$ cat config.mk
export PLATFORM = ihp-sg13g2
export DESIGN_NAME = voice_allocator
export DESIGN_NICKNAME = d
export VERILOG_FILES = /design/src/rtl/voice_allocator.sv
export SDC_FILE = /design/constraint.sdc
export NUM_CORES = 1
export LEC_CHECK = 0
export ABC_CLOCK_PERIOD_IN_PS = 2700
export BUFFER_PORTS_ARGS = -buffer_cell sg13g2_buf_2
export CAP_MARGIN = 20
export CORE_ASPECT_RATIO = 1.4
export CORE_MARGIN = 30
export CORE_UTILIZATION = 45
export CTS_CLUSTER_DIAMETER = 50
export DETAILED_ROUTE_END_ITERATION = 16
export GPL_ROUTABILITY_DRIVEN = 1
export HOLD_SLACK_MARGIN = 0.03
export PLACE_DENSITY = 0.74
export SYNTH_ARGS = -nofsm -noshare
export SYNTH_HDL_FRONTEND = slang
export SYNTH_SLANG_ARGS = --single-unit
$ cat constraint.sdc
create_clock -name sys_clk -period 2.7 [get_ports sys_clk]
set_clock_uncertainty 0.2 [all_clocks]
set_input_delay 0.405 -clock sys_clk [delete_from_list [all_inputs] [get_ports sys_clk]]
set_output_delay 0.405 -clock sys_clk [all_outputs]
set_load 0.05 [all_outputs]
$ cat src/rtl/voice_allocator.sv
// Polyphonic voice scheduler: maps note-on/off requests onto N_VOICES TDM NCO voices
// (retrigger on match, else lowest free voice, else steal the least-recently-used one).
module voice_allocator #(
    parameter int N_VOICES = 4,
    parameter int VOICE_W  = 2,
    parameter int DIV_W    = 16
) (
    input  logic                sys_clk,
    input  logic                sys_rst_n,
    input  logic                note_on_stb,
    input  logic                note_off_stb,
    input  logic [6:0]          note_num,
    input  logic [6:0]          note_vel,
    input  logic [DIV_W-1:0]    note_div,
    output logic [VOICE_W-1:0]  midi_chan_selected,
    output logic [DIV_W-1:0]    midi_chan_divider,
    output logic                midi_chan_update,
    output logic [N_VOICES-1:0] voice_active,
    output logic                steal_evt,
    output logic                req_dropped,
    output logic                busy
);

    typedef enum logic [1:0] {
        IDLE  = 2'd0,
        SCAN  = 2'd1,
        ISSUE = 2'd2
    } state_e;

    localparam logic [VOICE_W-1:0] LAST_VOICE = VOICE_W'(N_VOICES - 1);

    state_e                state_q, state_d;
    logic [VOICE_W-1:0]    scan_idx_q, scan_idx_d;
    logic [6:0]            hold_note_q, hold_note_d;
    logic [DIV_W-1:0]      hold_div_q, hold_div_d;
    logic                  hold_off_q, hold_off_d;
    logic                  match_found_q, match_found_d;
    logic [VOICE_W-1:0]    match_idx_q, match_idx_d;
    logic                  free_found_q, free_found_d;
    logic [VOICE_W-1:0]    free_idx_q, free_idx_d;
    logic [VOICE_W-1:0]    oldest_idx_q, oldest_idx_d;
    logic [N_VOICES-1:0]   active_q, active_d;
    logic [6:0]            note_q [N_VOICES];
    logic [6:0]            note_d [N_VOICES];
    logic [VOICE_W-1:0]    rank_q [N_VOICES];
    logic [VOICE_W-1:0]    rank_d [N_VOICES];
    logic [VOICE_W-1:0]    sel_q, sel_d;
    logic [DIV_W-1:0]      div_q, div_d;
    logic                  update_q, update_d;
    logic                  steal_q, steal_d;
    logic                  dropped_q, dropped_d;
    logic                  any_stb;
    logic [VOICE_W-1:0]    tgt;
    logic [VOICE_W-1:0]    tgt_rank;

    assign any_stb = note_on_stb | note_off_stb;

    always_comb begin
        // NOTE: every variable gets a default here so no path can leave one unassigned and infer a latch.
        state_d       = state_q;
        scan_idx_d    = scan_idx_q;
        hold_note_d   = hold_note_q;
        hold_div_d    = hold_div_q;
        hold_off_d    = hold_off_q;
        match_found_d = match_found_q;
        match_idx_d   = match_idx_q;
        free_found_d  = free_found_q;
        free_idx_d    = free_idx_q;
        oldest_idx_d  = oldest_idx_q;
        active_d      = active_q;
        note_d        = note_q;
        rank_d        = rank_q;
        sel_d         = sel_q;
        div_d         = div_q;
        update_d      = 1'b0;
        steal_d       = 1'b0;
        dropped_d     = 1'b0;
        tgt           = '0;
        tgt_rank      = '0;

        unique case (state_q)
            IDLE: begin
                if (any_stb) begin
                    state_d       = SCAN;
                    scan_idx_d    = '0;
                    hold_note_d   = note_num;
                    hold_div_d    = note_div;
                    hold_off_d    = note_off_stb | (note_vel == 7'd0);
                    match_found_d = 1'b0;
                    free_found_d  = 1'b0;
                    dropped_d     = note_on_stb & note_off_stb;
                end
            end

            SCAN: begin
                dropped_d = any_stb;
                if (!match_found_q && active_q[scan_idx_q] && note_q[scan_idx_q] == hold_note_q) begin
                    match_found_d = 1'b1;
                    match_idx_d   = scan_idx_q;
                end
                if (!free_found_q && !active_q[scan_idx_q]) begin
                    free_found_d = 1'b1;
                    free_idx_d   = scan_idx_q;
                end
                if (rank_q[scan_idx_q] == LAST_VOICE) begin
                    oldest_idx_d = scan_idx_q;
                end
                scan_idx_d = scan_idx_q + 1'b1;

                // The last scan cycle already sees all voices, so the decision commits here
                // and the ISSUE cycle just presents the registered strobe.
                if (scan_idx_q == LAST_VOICE) begin
                    state_d = ISSUE;
                    if (!hold_off_q) begin
                        if (match_found_d) begin
                            tgt = match_idx_d;
                        end else if (free_found_d) begin
                            tgt = free_idx_d;
                        end else begin
                            tgt     = oldest_idx_d;
                            steal_d = 1'b1;
                        end
                        tgt_rank = rank_q[tgt];
                        for (int v = 0; v < N_VOICES; v++) begin
                            if (VOICE_W'(v) == tgt) begin
                                rank_d[v] = '0;
                            end else if (rank_q[v] < tgt_rank) begin
                                rank_d[v] = rank_q[v] + 1'b1;
                            end
                        end
                        active_d[tgt] = 1'b1;
                        note_d[tgt]   = hold_note_q;
                        sel_d         = tgt;
                        div_d         = hold_div_q;
                        update_d      = 1'b1;
                    end else if (match_found_d) begin
                        active_d[match_idx_d] = 1'b0;
                        sel_d                 = match_idx_d;
                        div_d                 = '0;
                        update_d              = 1'b1;
                    end
                end
            end

            ISSUE: begin
                dropped_d = any_stb;
                state_d   = IDLE;
            end

            default: state_d = IDLE;
        endcase
    end

    // NOTE: sequential state uses non-blocking assignments so all registers update from pre-edge values.
    always_ff @(posedge sys_clk) begin
        if (!sys_rst_n) begin
            state_q       <= IDLE;
            scan_idx_q    <= '0;
            hold_note_q   <= '0;
            hold_div_q    <= '0;
            hold_off_q    <= 1'b0;
            match_found_q <= 1'b0;
            match_idx_q   <= '0;
            free_found_q  <= 1'b0;
            free_idx_q    <= '0;
            oldest_idx_q  <= '0;
            active_q      <= '0;
            sel_q         <= '0;
            div_q         <= '0;
            update_q      <= 1'b0;
            steal_q       <= 1'b0;
            dropped_q     <= 1'b0;
            // NOTE: the note and rank tables are tiny register arrays, so they are reset explicitly;
            // the LRU order must restart as a valid permutation.
            for (int v = 0; v < N_VOICES; v++) begin
                note_q[v] <= '0;
                rank_q[v] <= VOICE_W'(v);
            end
        end else begin
            state_q       <= state_d;
            scan_idx_q    <= scan_idx_d;
            hold_note_q   <= hold_note_d;
            hold_div_q    <= hold_div_d;
            hold_off_q    <= hold_off_d;
            match_found_q <= match_found_d;
            match_idx_q   <= match_idx_d;
            free_found_q  <= free_found_d;
            free_idx_q    <= free_idx_d;
            oldest_idx_q  <= oldest_idx_d;
            active_q      <= active_d;
            note_q        <= note_d;
            rank_q        <= rank_d;
            sel_q         <= sel_d;
            div_q         <= div_d;
            update_q      <= update_d;
            steal_q       <= steal_d;
            dropped_q     <= dropped_d;
        end
    end

    assign midi_chan_selected = sel_q;
    assign midi_chan_divider  = div_q;
    assign midi_chan_update   = update_q;
    assign voice_active       = active_q;
    assign steal_evt          = steal_q;
    assign req_dropped        = dropped_q;
    assign busy               = (state_q != IDLE);

endmodule

==> results of run 1 <==
==> worst paths after layout <==
| check | to | cells after the start | slack, ps |
|---|---|---|---|
| setup / recovery | rank_q[6] | 12 | 180 |
| hold / removal | midi_chan_divider[3] | 2 | 100 |
| setup reg to reg | rank_q[6] | 12 | 180 |
| hold reg to reg | midi_chan_divider[3] | 2 | 100 |
==> cell type report <==
| type | count | area [um^2] |
|---|---|---|
| Fill cell | 1152 | 9390 |
| Tie cell | 97 | 704 |
| Sequential cell | 97 | 4750 |
| Multi-Input combinational cell | 349 | 3910 |
| Clock inverter | 15 | 81.6 |
| Inverter | 35 | 196 |
| Clock buffer | 17 | 749 |
| Timing Repair Buffer | 105 | 875 |
==> through the flow <==
stage / setup slack (ps) / total power (uW) / cells / area, um^2
after floorplan: 601 / 2150 / 625 / 10000
after global placement: 195 / 2190 / 683 / 10400
after detailed placement: 137 / 2200 / 683 / 10400
after CTS: 134 / 3550 / 715 / 11300
after global routing: 21.1 / 3620 / 715 / 11300
final: 177 / 3520 / 715 / 11300
==> repair_timing <==
item / CTS / global route
hold endpoints to repair: 0 / 0
endpoints found under the setup margin: 0 / 3
resized for setup: 0 / 2
==> power by group <==
group	switching, uW	internal (uW)
sequential	24.0	1980
clock	435	903
combinational	93.8	89.7
total	553	2970
==> worst register-to-register path, stage delays in order, from the launching register on <==
cell and delay (ps):
dfrbpq_1 290, buf_2 160, mux2_1 170, xnor2_1 110, nand4_1 140, nand3_1 70, nand4_1 190, mux2_2 230
buf_2 150, mux2_1 180, a221oi_1 100, or4_1 220, a221oi_1 160
==> state kept, by name (all words and copies together), names as in the netlist, 4 cells and up <==
signal	flops
midi_chan_divider	16
note_q	28
hold_div_q	16
hold_note_q	7
rank_q	8
voice_active	4
==> per-layer routing <==
metal / vias to the layer above / part of all wire
Metal1: 2160 / -
Metal2: 1926 / 0.55
Metal3: 150 / 0.39
Metal4: 2 / 0.063
Metal5: - / 0.00064
==> cell families (layout without fill, tap and decap cells) <==
group	Yosys count	after routing	share of synthesized area
simple gates	187	187	0.178
compound gates	104	104	0.111
mux	51	51	0.118
xor+xnor	7	7	0.0109
other cells	1	97	0.000778
buf+inv	82	172	0.0710
flops	97	97	0.509
==> synthesized netlist by cell type (all sizes together) (2+ instances only) <==
| library cell | n |
|---|---|
| nand3b | 3 |
| a21oi | 46 |
| and3 | 2 |
| nor2b | 6 |
| nand3 | 14 |
| xnor2 | 2 |
| or2 | 3 |
| nand2b | 13 |
| a221oi | 5 |
| o21ai | 23 |
| nand4 | 8 |
| dfrbpq | 97 |
| buf | 47 |
| and2 | 42 |
| mux4 | 9 |
| mux2 | 42 |
| a22oi | 22 |
| xor2 | 5 |
| nor3 | 12 |
| nor2 | 30 |
| nand2 | 44 |
| or3 | 3 |
| or4 | 2 |
| a21o | 8 |
| nor4 | 4 |
| inv | 35 |
==> results.tsv, run 1 <==
stage	metric	value	unit
die	die_h	230	um
setup_path	cp_cell_sequence	buf_2, mux2_1, xnor2_1, nand4_1, nand3_1, nand4_1, mux2_2, buf_2, mux2_1, a221oi_1, or4_1, a221oi_1	
timing	maxSlewHeadroom	0.853	
setup_path	critPathMaxFanout	8	
setup_path	setup.worst_path.start_class	register	
finish	final_cell_mix	tiehi, dfrbpq_1, buf_2, inv_1, a21oi_1	
finish	final_common_cell	tiehi	
finish	final_util	0.546	
detailed_routing	wire_per_inst	26.1	um
timing	drv_fanout	1	
synth	ys_seq_elements	97	
die	tapCellCount	0	
setup_path	cp_slowest_cell	dfrbpq_1	
grt	metal2_usage	0.171	
grt	grt_use_metal4	0.00496	
setup_path	cpPeakStageDelay	290	ps
synth	synth_top_area_frac	0.509	
power	p_leak	0.644	uW
timing	finalHoldViolCount	0	
die	io_pins	60	
synth	synth_area_per_cell	17.6	um^2
grt	top_usage_layer	Metal2	
timing	worstMarginPinSlew	368	ps
clock_tree	cts_tree	done	
placed_design	globalplace.congestion	0.524	
clock_tree	cts_max_level	4	
timing	fin_crit_sh	0.934	
timing	fmax	396	MHz
detailed_routing	vias_per_cell	5.93	
clock_tree	cts_setup_buffers	0	
clock_tree	cts_made_buffers	17	
setup_path	r2r-start	scan_idx_q[1]	
detailed_routing	wl	18700	um
min_path	hp-start	midi_chan_divider[3]	
placed_design	portBuffers	59	
die	rows	45	
detailed_routing	wl_metal4	1180	um
setup_path	cp_top_family	simple AND/OR/NAND/NOR gates	
clock_tree	numClockSinks	97	
clock_tree	postCtsHoldBufs	0	
grt	grt_pass1_wl	29600	um
synth	synthCells	529	
power	power.density	313	nW/um^2
die	core_area	20700	um^2
setup_path	arrival	2470	ps
synth	synth_area	9330	um^2
die	initial_core_util	0.452	
detailed_routing	route.antenna.remaining_nets	0	
synth	synth_ff_type	dfrbpq_1	
flow_run	maxCapViolations	0	
status	violations	fanout limit	
min_path	hp-class	register to register	
detailed_routing	drtIter0Drc	309	
finish	drive_gt1_frac	0.123	
detailed_routing	num_vias	4238	
detailed_routing	dr.pass1.iters	4	
clock_tree	clk_latency	300	ps
status	outcome	finished, violations left	
setup_path	path_buf_inv	2	
clock_tree	clkSlewWorstSetupHoldPaths	30	ps
clock_tree	cts-root-buf	buf_8	
grt	grt_start_max_net_pins	17	
timing	timing.final.crit_period	2520	ps
synth	synth_warnings	1	
synth	synth.distinct_cells	38	
grt	grt_pass1_vias	4192	
die	dieArea	41900	um^2
synth	synthTopCellsByArea	dfrbpq_1, mux2_1, a21oi_1	
finish	final_nets	736	
synth	synth_top_area_cell	dfrbpq_1	
placed_design	dpl.hpwl	14800	um
grt	antenna_found_initial	0	
timing	rsz0062_at_grt	no	
setup_path	crit_start	scan_idx_q[1]	
grt	grt_usage	0.0624	
setup_path	required	2640	ps
setup_path	crit_type	register to register	
timing	holdWs	98.7	ps
finish	antennaDiodeCount	0	
timing	tns	0	ps
setup_path	end_kind	register	
grt	grtUsagemetal3	0.0853	
die	die_w	182	um
finish	area_delta_synth_final	20.8	%
power	vdd_ir_drop_max	3.65	mV
detailed_routing	wl_metal2	10200	um
timing	finalSetupViolCount	0	
grt	overflow	0	
clock_tree	cts_max_path_buffers	2	
detailed_routing	dr_wl_metal3	7240	um
timing	slew_viol_final	0	
synth	seq_area_frac_synth	0.509	
detailed_routing	drc	0	
(Power assumes the default switching activity.)
==> inputs of run 2 (changes only) <==
--- a/config.mk
+++ b/config.mk
@@ -16,6 +16,7 @@
 export GPL_ROUTABILITY_DRIVEN = 1
 export HOLD_SLACK_MARGIN = 0.03
 export PLACE_DENSITY = 0.74
+export RECOVER_POWER = 100
 export SYNTH_ARGS = -nofsm -noshare
 export SYNTH_HDL_FRONTEND = slang
 export SYNTH_SLANG_ARGS = --single-unit
==> results.tsv, run 2 (same netlist as run 1, synthesis figures left out) <==
stage	metric	value	unit	change
timing	fmax	398	MHz	was 396 MHz
setup_path	end_kind	register		unchanged
die	die_h	230	um	unchanged
power	switchingPower	554	uW	was 553 uW
setup_path	r2r-start	scan_idx_q[1]		unchanged
setup_path	reg2regPathDepth	12		unchanged
clock_tree	numClockSinks	97		unchanged
finish	antennaDiodeCount	0		unchanged
power	power.density	314	nW/um^2	was 313 nW/um^2
finish	final_nets	736		unchanged
power	switching_share	0.157		about the same
detailed_routing	vias_per_cell	5.88		was 5.93
detailed_routing	drtIter0Drc	334		was 309
finish	fin_area	11200	um^2	was 11,300 um^2
setup_path	setup.worst_path.end	rank_q[6]		unchanged
die	tapCellCount	0		unchanged
power	pwr-share-seq	0.568		about the same
power	vdd_ir_drop_max	4.64	mV	was 3.65 mV
placed_design	dpl.hpwl	14800	um	unchanged
finish	largest_reg_flops	28		unchanged
placed_design	placed_cell_area	10400	um^2	unchanged
placed_design	portBuffers	59		unchanged
finish	area_delta_synth_final	20.1	%	was 20.8%
timing	maxSlewHeadroom	0.844		was 0.853
clock_tree	cts_max_level	4		unchanged
placed_design	globalplace.congestion	0.524		unchanged
detailed_routing	wire_per_inst	26.1	um	about the same
setup_path	arrival	2460	ps	was 2470 ps
die	dieArea	41900	um^2	unchanged
clock_tree	cts_max_path_buffers	2		unchanged
flow_run	maxCapViolations	0		unchanged
clock_tree	clk_latency	300	ps	about the same
setup_path	rr_endpoint	rank_q[6]		unchanged
grt	grt_usage	0.0624		unchanged
die	rows	45		unchanged
finish	final_cell_mix	tiehi, dfrbpq_1, buf_1, inv_1, a21oi_1		was tiehi, dfrbpq_1, buf_2, inv_1, a21oi_1
grt	grt_pass1_vias	4192		unchanged
timing	fin_ws	188	ps	was 177 ps
finish	top_register	note_q		unchanged
die	initial_core_util	0.452		unchanged
clock_tree	cts_made_buffers	17		unchanged
timing	slew_viol_final	0		unchanged
grt	overflow	0		unchanged
timing	worstMarginPinSlew	391	ps	was 368 ps
grt	antenna_found_initial	0		unchanged
finish	drive_gt1_frac	0.0811		was 0.123
detailed_routing	num_vias	4204		was 4,238
die	io_pins	60		unchanged
detailed_routing	wl	18600	um	was 18,700 um
timing	tns	0	ps	unchanged
clock_tree	cts_setup_buffers	0		unchanged
status	violations	fanout limit		unchanged
power	p_leak	0.644	uW	about the same
placed_design	dp_slack	137	ps	unchanged
min_path	hp-class	register to register		unchanged
timing	finalSetupViolCount	0		unchanged
setup_path	required	2640	ps	about the same
timing	rsz0062_at_grt	no		unchanged
die	die_w	182	um	unchanged
power	total_power	3520	uW	about the same
die	core_area	20700	um^2	unchanged
clock_tree	cts_tree	done		unchanged
grt	grt_start_max_net_pins	17		unchanged
clock_tree	cts-root-buf	buf_8		unchanged
timing	fin_crit_sh	0.930		was 0.934
detailed_routing	dr.pass1.iters	4		unchanged
clock_tree	clkSlewWorstSetupHoldPaths	30	ps	about the same
timing	finalHoldViolCount	0		unchanged
detailed_routing	route.antenna.remaining_nets	0		unchanged
status	outcome	finished, violations left		unchanged
timing	timing.final.crit_period	2510	ps	was 2520 ps
power	clkPwrFrac	0.380		about the same
finish	final_common_cell	tiehi		unchanged
setup_path	worst-r2r-setup-slack	190	ps	was 180 ps
power	comb_power_share	0.052		about the same
setup_path	setup.worst_path.start_class	register		unchanged
power	power.internal	2970	uW	about the same
timing	drv_fanout	1		unchanged
grt	grt_pass1_wl	29600	um	unchanged
setup_path	crit_start	scan_idx_q[1]		unchanged
setup_path	crit_type	register to register		unchanged
detailed_routing	drc	0		unchanged
setup_path	critPathMaxFanout	8		unchanged
-- run 2: cell count changes in the layout (fill, tap and decap cells not counted) --
| cell | previous run | this run |
|---|---|---|
| inv_4 | 1 | 0 |
| nor2_2 | 2 | 1 |
| inv_1 | 49 | 50 |
| nor2_1 | 28 | 29 |
| buf_2 | 62 | 34 |
| buf_1 | 43 | 71 |
-- run 2: worst min-delay path by stage --
stage / from / endpoint / slack, ps / depth (start not counted)
floorplan: note_q[11] / note_q[11] / 80 / 2
global placement: midi_chan_divider[12] / midi_chan_divider[12] / 90 / 2
detailed placement: midi_chan_divider[1] / midi_chan_divider[1] / 90 / 2
CTS: note_on_stb / req_dropped / 90 / 3
global route: note_on_stb / req_dropped / 110 / 3
finish: midi_chan_divider[3] / midi_chan_divider[3] / 100 / 2
-- run 2: area by class of cell --
cell class / instances / area [um^2]
clock buffers: 17 / 749
clock inverters: 15 / 81.6
fillers: 1158 / 9450
inverters: 35 / 191
multi-input cells: 349 / 3910
flip-flops and latches: 97 / 4750
tie cells: 97 / 704
repair buffers: 105 / 824
-- run 2: what timing repair did --
action                                  CTS  global route
endpoints found under the setup margin    0             3
hold buffers                              0             0
resized for setup                         0             2
-- run 2: worst max-delay path, stage by stage (launching register included) --
cell	delay [ps]
dfrbpq_1	280
buf_2	160
mux2_1	170
xnor2_1	110
nand4_1	140
nand3_1	70
nand4_1	190
mux2_2	230
buf_2	150
mux2_1	180
a221oi_1	110
or4_1	220
a221oi_1	160
-- run 2: power groups by stage --
stage	sequential, uW	clock (uW)	combinational (uW)
6_report	2000	1340	183
5_1_grt	2000	1410	202
4_1_cts	2000	1370	181
3_5_place_dp	2020	0	180
3_3_place_gp	2020	0	175
2_1_floorplan	2000	0	150
-- run 2: per-stage QoR --
| step | cells | util | hold WS [ps] |
|---|---|---|---|
| floorplan | 625 | - | 77.5 |
| global placement | 683 | 0.505 | 87.3 |
| detailed placement | 683 | 0.505 | 91.3 |
| CTS | 715 | 0.545 | 91.7 |
| global route | 715 | 0.543 | 106 |
| finish | 715 | 0.543 | 96.6 |
-- run 2: per-layer routing --
layer | track usage | routed length, um | up-vias
Metal5 | 0 | 8 | -
Metal4 | 0.00496 | 1030 | 3
Metal3 | 0.0853 | 7250 | 131
Metal2 | 0.171 | 10400 | 1910
Metal1 | - | - | 2160
==> inputs of run 3 (changes only) <==
--- a/config.mk
+++ b/config.mk
@@ -5,7 +5,7 @@
 export SDC_FILE = /design/constraint.sdc
 export NUM_CORES = 1
 export LEC_CHECK = 0
-export ABC_CLOCK_PERIOD_IN_PS = 2700
+export ABC_CLOCK_PERIOD_IN_PS = 2600
 export BUFFER_PORTS_ARGS = -buffer_cell sg13g2_buf_2
 export CAP_MARGIN = 20
 export CORE_ASPECT_RATIO = 1.4
==> constraint.sdc (replaced) <==
create_clock -name sys_clk -period 2.6 [get_ports sys_clk]
set_clock_uncertainty 0.2 [all_clocks]
set_input_delay 0.39 -clock sys_clk [delete_from_list [all_inputs] [get_ports sys_clk]]
set_output_delay 0.39 -clock sys_clk [all_outputs]
set_load 0.05 [all_outputs]
==> results.tsv, run 3 (same netlist as run 1, synthesis figures left out) <==
stage	metric	value	unit	change
status	outcome	finished, violations left		unchanged
status	violations	fanout limit		unchanged
power	clkPwrFrac	0.381		was 0.380
setup_path	cpPeakStageDelay	240	ps	was 280 ps
placed_design	globalplace.congestion	0.520		was 0.524
clock_tree	cts_setup_buffers	0		unchanged
power	vdd_ir_drop_max	5.65	mV	was 4.64 mV
clock_tree	cts_max_path_buffers	2		unchanged
detailed_routing	dr_wl_metal3	7000	um	was 7250 um
timing	fmax	409	MHz	was 398 MHz
placed_design	placed_cell_area	10400	um^2	unchanged
power	pwr-share-seq	0.568		about the same
detailed_routing	vias_per_cell	5.77		was 5.88
die	die_h	230	um	unchanged
setup_path	end_kind	register		unchanged
placed_design	portBuffers	59		unchanged
clock_tree	cts-root-buf	buf_8		unchanged
flow_run	maxCapViolations	0		unchanged
die	die_w	182	um	unchanged
timing	drv_fanout	1		unchanged
clock_tree	clk_latency	300	ps	about the same
setup_path	critPathMaxFanout	8		unchanged
min_path	hp-class	input port to register		was register to register
detailed_routing	wire_per_inst	25.7	um	was 26.1 um
timing	finalHoldViolCount	0		unchanged
power	total_power	3660	uW	was 3520 uW
die	core_area	20700	um^2	unchanged
finish	area_delta_synth_final	20.2	%	was 20.1%
timing	worstMarginPinSlew	404	ps	was 391 ps
die	io_pins	60		unchanged
finish	final_cell_mix	tiehi, dfrbpq_1, buf_1, inv_1, a21oi_1		unchanged
detailed_routing	highest_layer	Metal5		unchanged
finish	antennaDiodeCount	0		unchanged
power	power.density	326	nW/um^2	was 314 nW/um^2
die	dieArea	41900	um^2	unchanged
finish	fin_area	11200	um^2	about the same
grt	grt_pass1_vias	4164		was 4,192
detailed_routing	drtIter0Drc	288		was 334
clock_tree	cts_tree	done		unchanged
setup_path	cp_cell_sequence	buf_1, mux2_1, or3_1, a21o_1, nand3_1, nand4_1, mux2_1, buf_2, mux2_1, a221oi_1, or4_1, a221oi_1		was buf_2, mux2_1, xnor2_1, nand4_1, nand3_1, nand4_1, mux2_2, buf_2, mux2_1, a221oi_1, or4_1, a221oi_1
detailed_routing	wl_metal4	1030	um	about the same
power	p_leak	0.644	uW	about the same
timing	slew_viol_final	0		unchanged
die	rows	45		unchanged
setup_path	cp_slowest_cell	dfrbpq_2		was dfrbpq_1
clock_tree	clkSlewWorstSetupHoldPaths	30	ps	about the same
clock_tree	cts_max_level	4		unchanged
finish	top_register	note_q		unchanged
die	initial_core_util	0.452		unchanged
timing	maxSlewHeadroom	0.839		was 0.844
detailed_routing	drc	0		unchanged
timing	finalSetupViolCount	0		unchanged
finish	final_common_cell	tiehi		unchanged
finish	drive_gt1_frac	0.0825		was 0.0811
setup_path	crit_type	register to register		unchanged
setup_path	path_buf_inv	2		unchanged
clock_tree	numClockSinks	97		unchanged
setup_path	arrival	2400	ps	was 2460 ps
grt	grt_pass1_wl	28500	um	was 29,600 um
finish	largest_reg_flops	28		unchanged
power	comb_power_share	0.051		was 0.052
setup_path	cpMostUsedCell	mux2_1		
setup_path	cp_top_family	simple AND/OR/NAND/NOR gates		unchanged
grt	overflow	0		unchanged
timing	rsz0062_at_grt	no		unchanged
detailed_routing	wl	18300	um	was 18,600 um
grt	grt_start_max_net_pins	17		unchanged
setup_path	setup.worst_path.start_class	register		unchanged
detailed_routing	wl_metal2	10300	um	was 10,400 um
power	switchingPower	575	uW	was 554 uW
power	power.internal	3080	uW	was 2970 uW
clock_tree	cts_made_buffers	17		unchanged
finish	final_nets	736		unchanged
grt	grt_usage	0.0602		was 0.0624
timing	timing.final.crit_period	2450	ps	was 2510 ps
power	switching_share	0.157		about the same
placed_design	dpl.hpwl	14500	um	was 14,800 um
timing	fin_crit_sh	0.941		was 0.930
setup_path	required	2550	ps	was 2640 ps
timing	tns	0	ps	unchanged
grt	antenna_found_initial	0		unchanged
die	tapCellCount	0		unchanged
detailed_routing	route.antenna.remaining_nets	0		unchanged
detailed_routing	dr.pass1.iters	4		unchanged
detailed_routing	num_vias	4126		was 4,204
-- run 3: final timing paths --
path                                           start                    to  slack, ps  depth (start not counted)
worst max register to register         scan_idx_q[1]             rank_q[6]        150                         12
worst min-delay path                     note_on_stb           req_dropped        100                          3
worst min register to register  midi_chan_divider[1]  midi_chan_divider[1]        100                          2
worst max-delay path                   scan_idx_q[1]             rank_q[6]        150                         12
-- run 3: layout make-up --
class                           instances  area, um^2
Clock buffer                           17         749
Clock inverter                         15        81.6
Fill cell                            1162        9440
Inverter                               35         196
Multi-Input combinational cell        349        3900
Sequential cell                        97        4760
Tie cell                               97         704
Timing Repair Buffer                  105         826
-- run 3: repair_timing --
action,in CTS,in global routing
hold buffers,0,0
endpoints found under the hold margin,0,0
setup endpoints to repair,0,20
gates resized for setup,0,2
-- run 3: per-layer routing --
metal   up-vias  global-route usage
Metal5        -                   0
Metal2     1790               0.171
Metal1     2160                   -
Metal3      174              0.0804
Metal4        2             0.00119
-- run 3: worst min-delay path: cells and delay by family --
family	cells	cell delay [ps]
and+or+nand+nor	1	40
buffers and inverters	1	60
AOI/OAI and AO/OA	1	70
-- run 3: metrics by stage --
| stage | hold WS (ps) | util | setup WS (ps) | instances |
|---|---|---|---|---|
| 3_5_place_dp | 92.3 | 0.505 | 71.7 | 683 |
| 6_report | 97.3 | 0.543 | 154 | 715 |
| 5_1_grt | 81.3 | 0.543 | 15.8 | 715 |
| 2_1_floorplan | 77.5 | - | 501 | 625 |
| 4_1_cts | 75.1 | 0.545 | 57.2 | 715 |
| 3_3_place_gp | 89.4 | 0.505 | 143 | 683 |
-- run 3: power groups by stage --
stage          combinational (uW)  sequential (uW)  clock [uW]
2_1_floorplan                 156             2080           0
3_5_place_dp                  185             2090           0
4_1_cts                       186             2080        1420
5_1_grt                       206             2080        1470
6_report                      188             2080        1390
3_3_place_gp                  181             2090           0
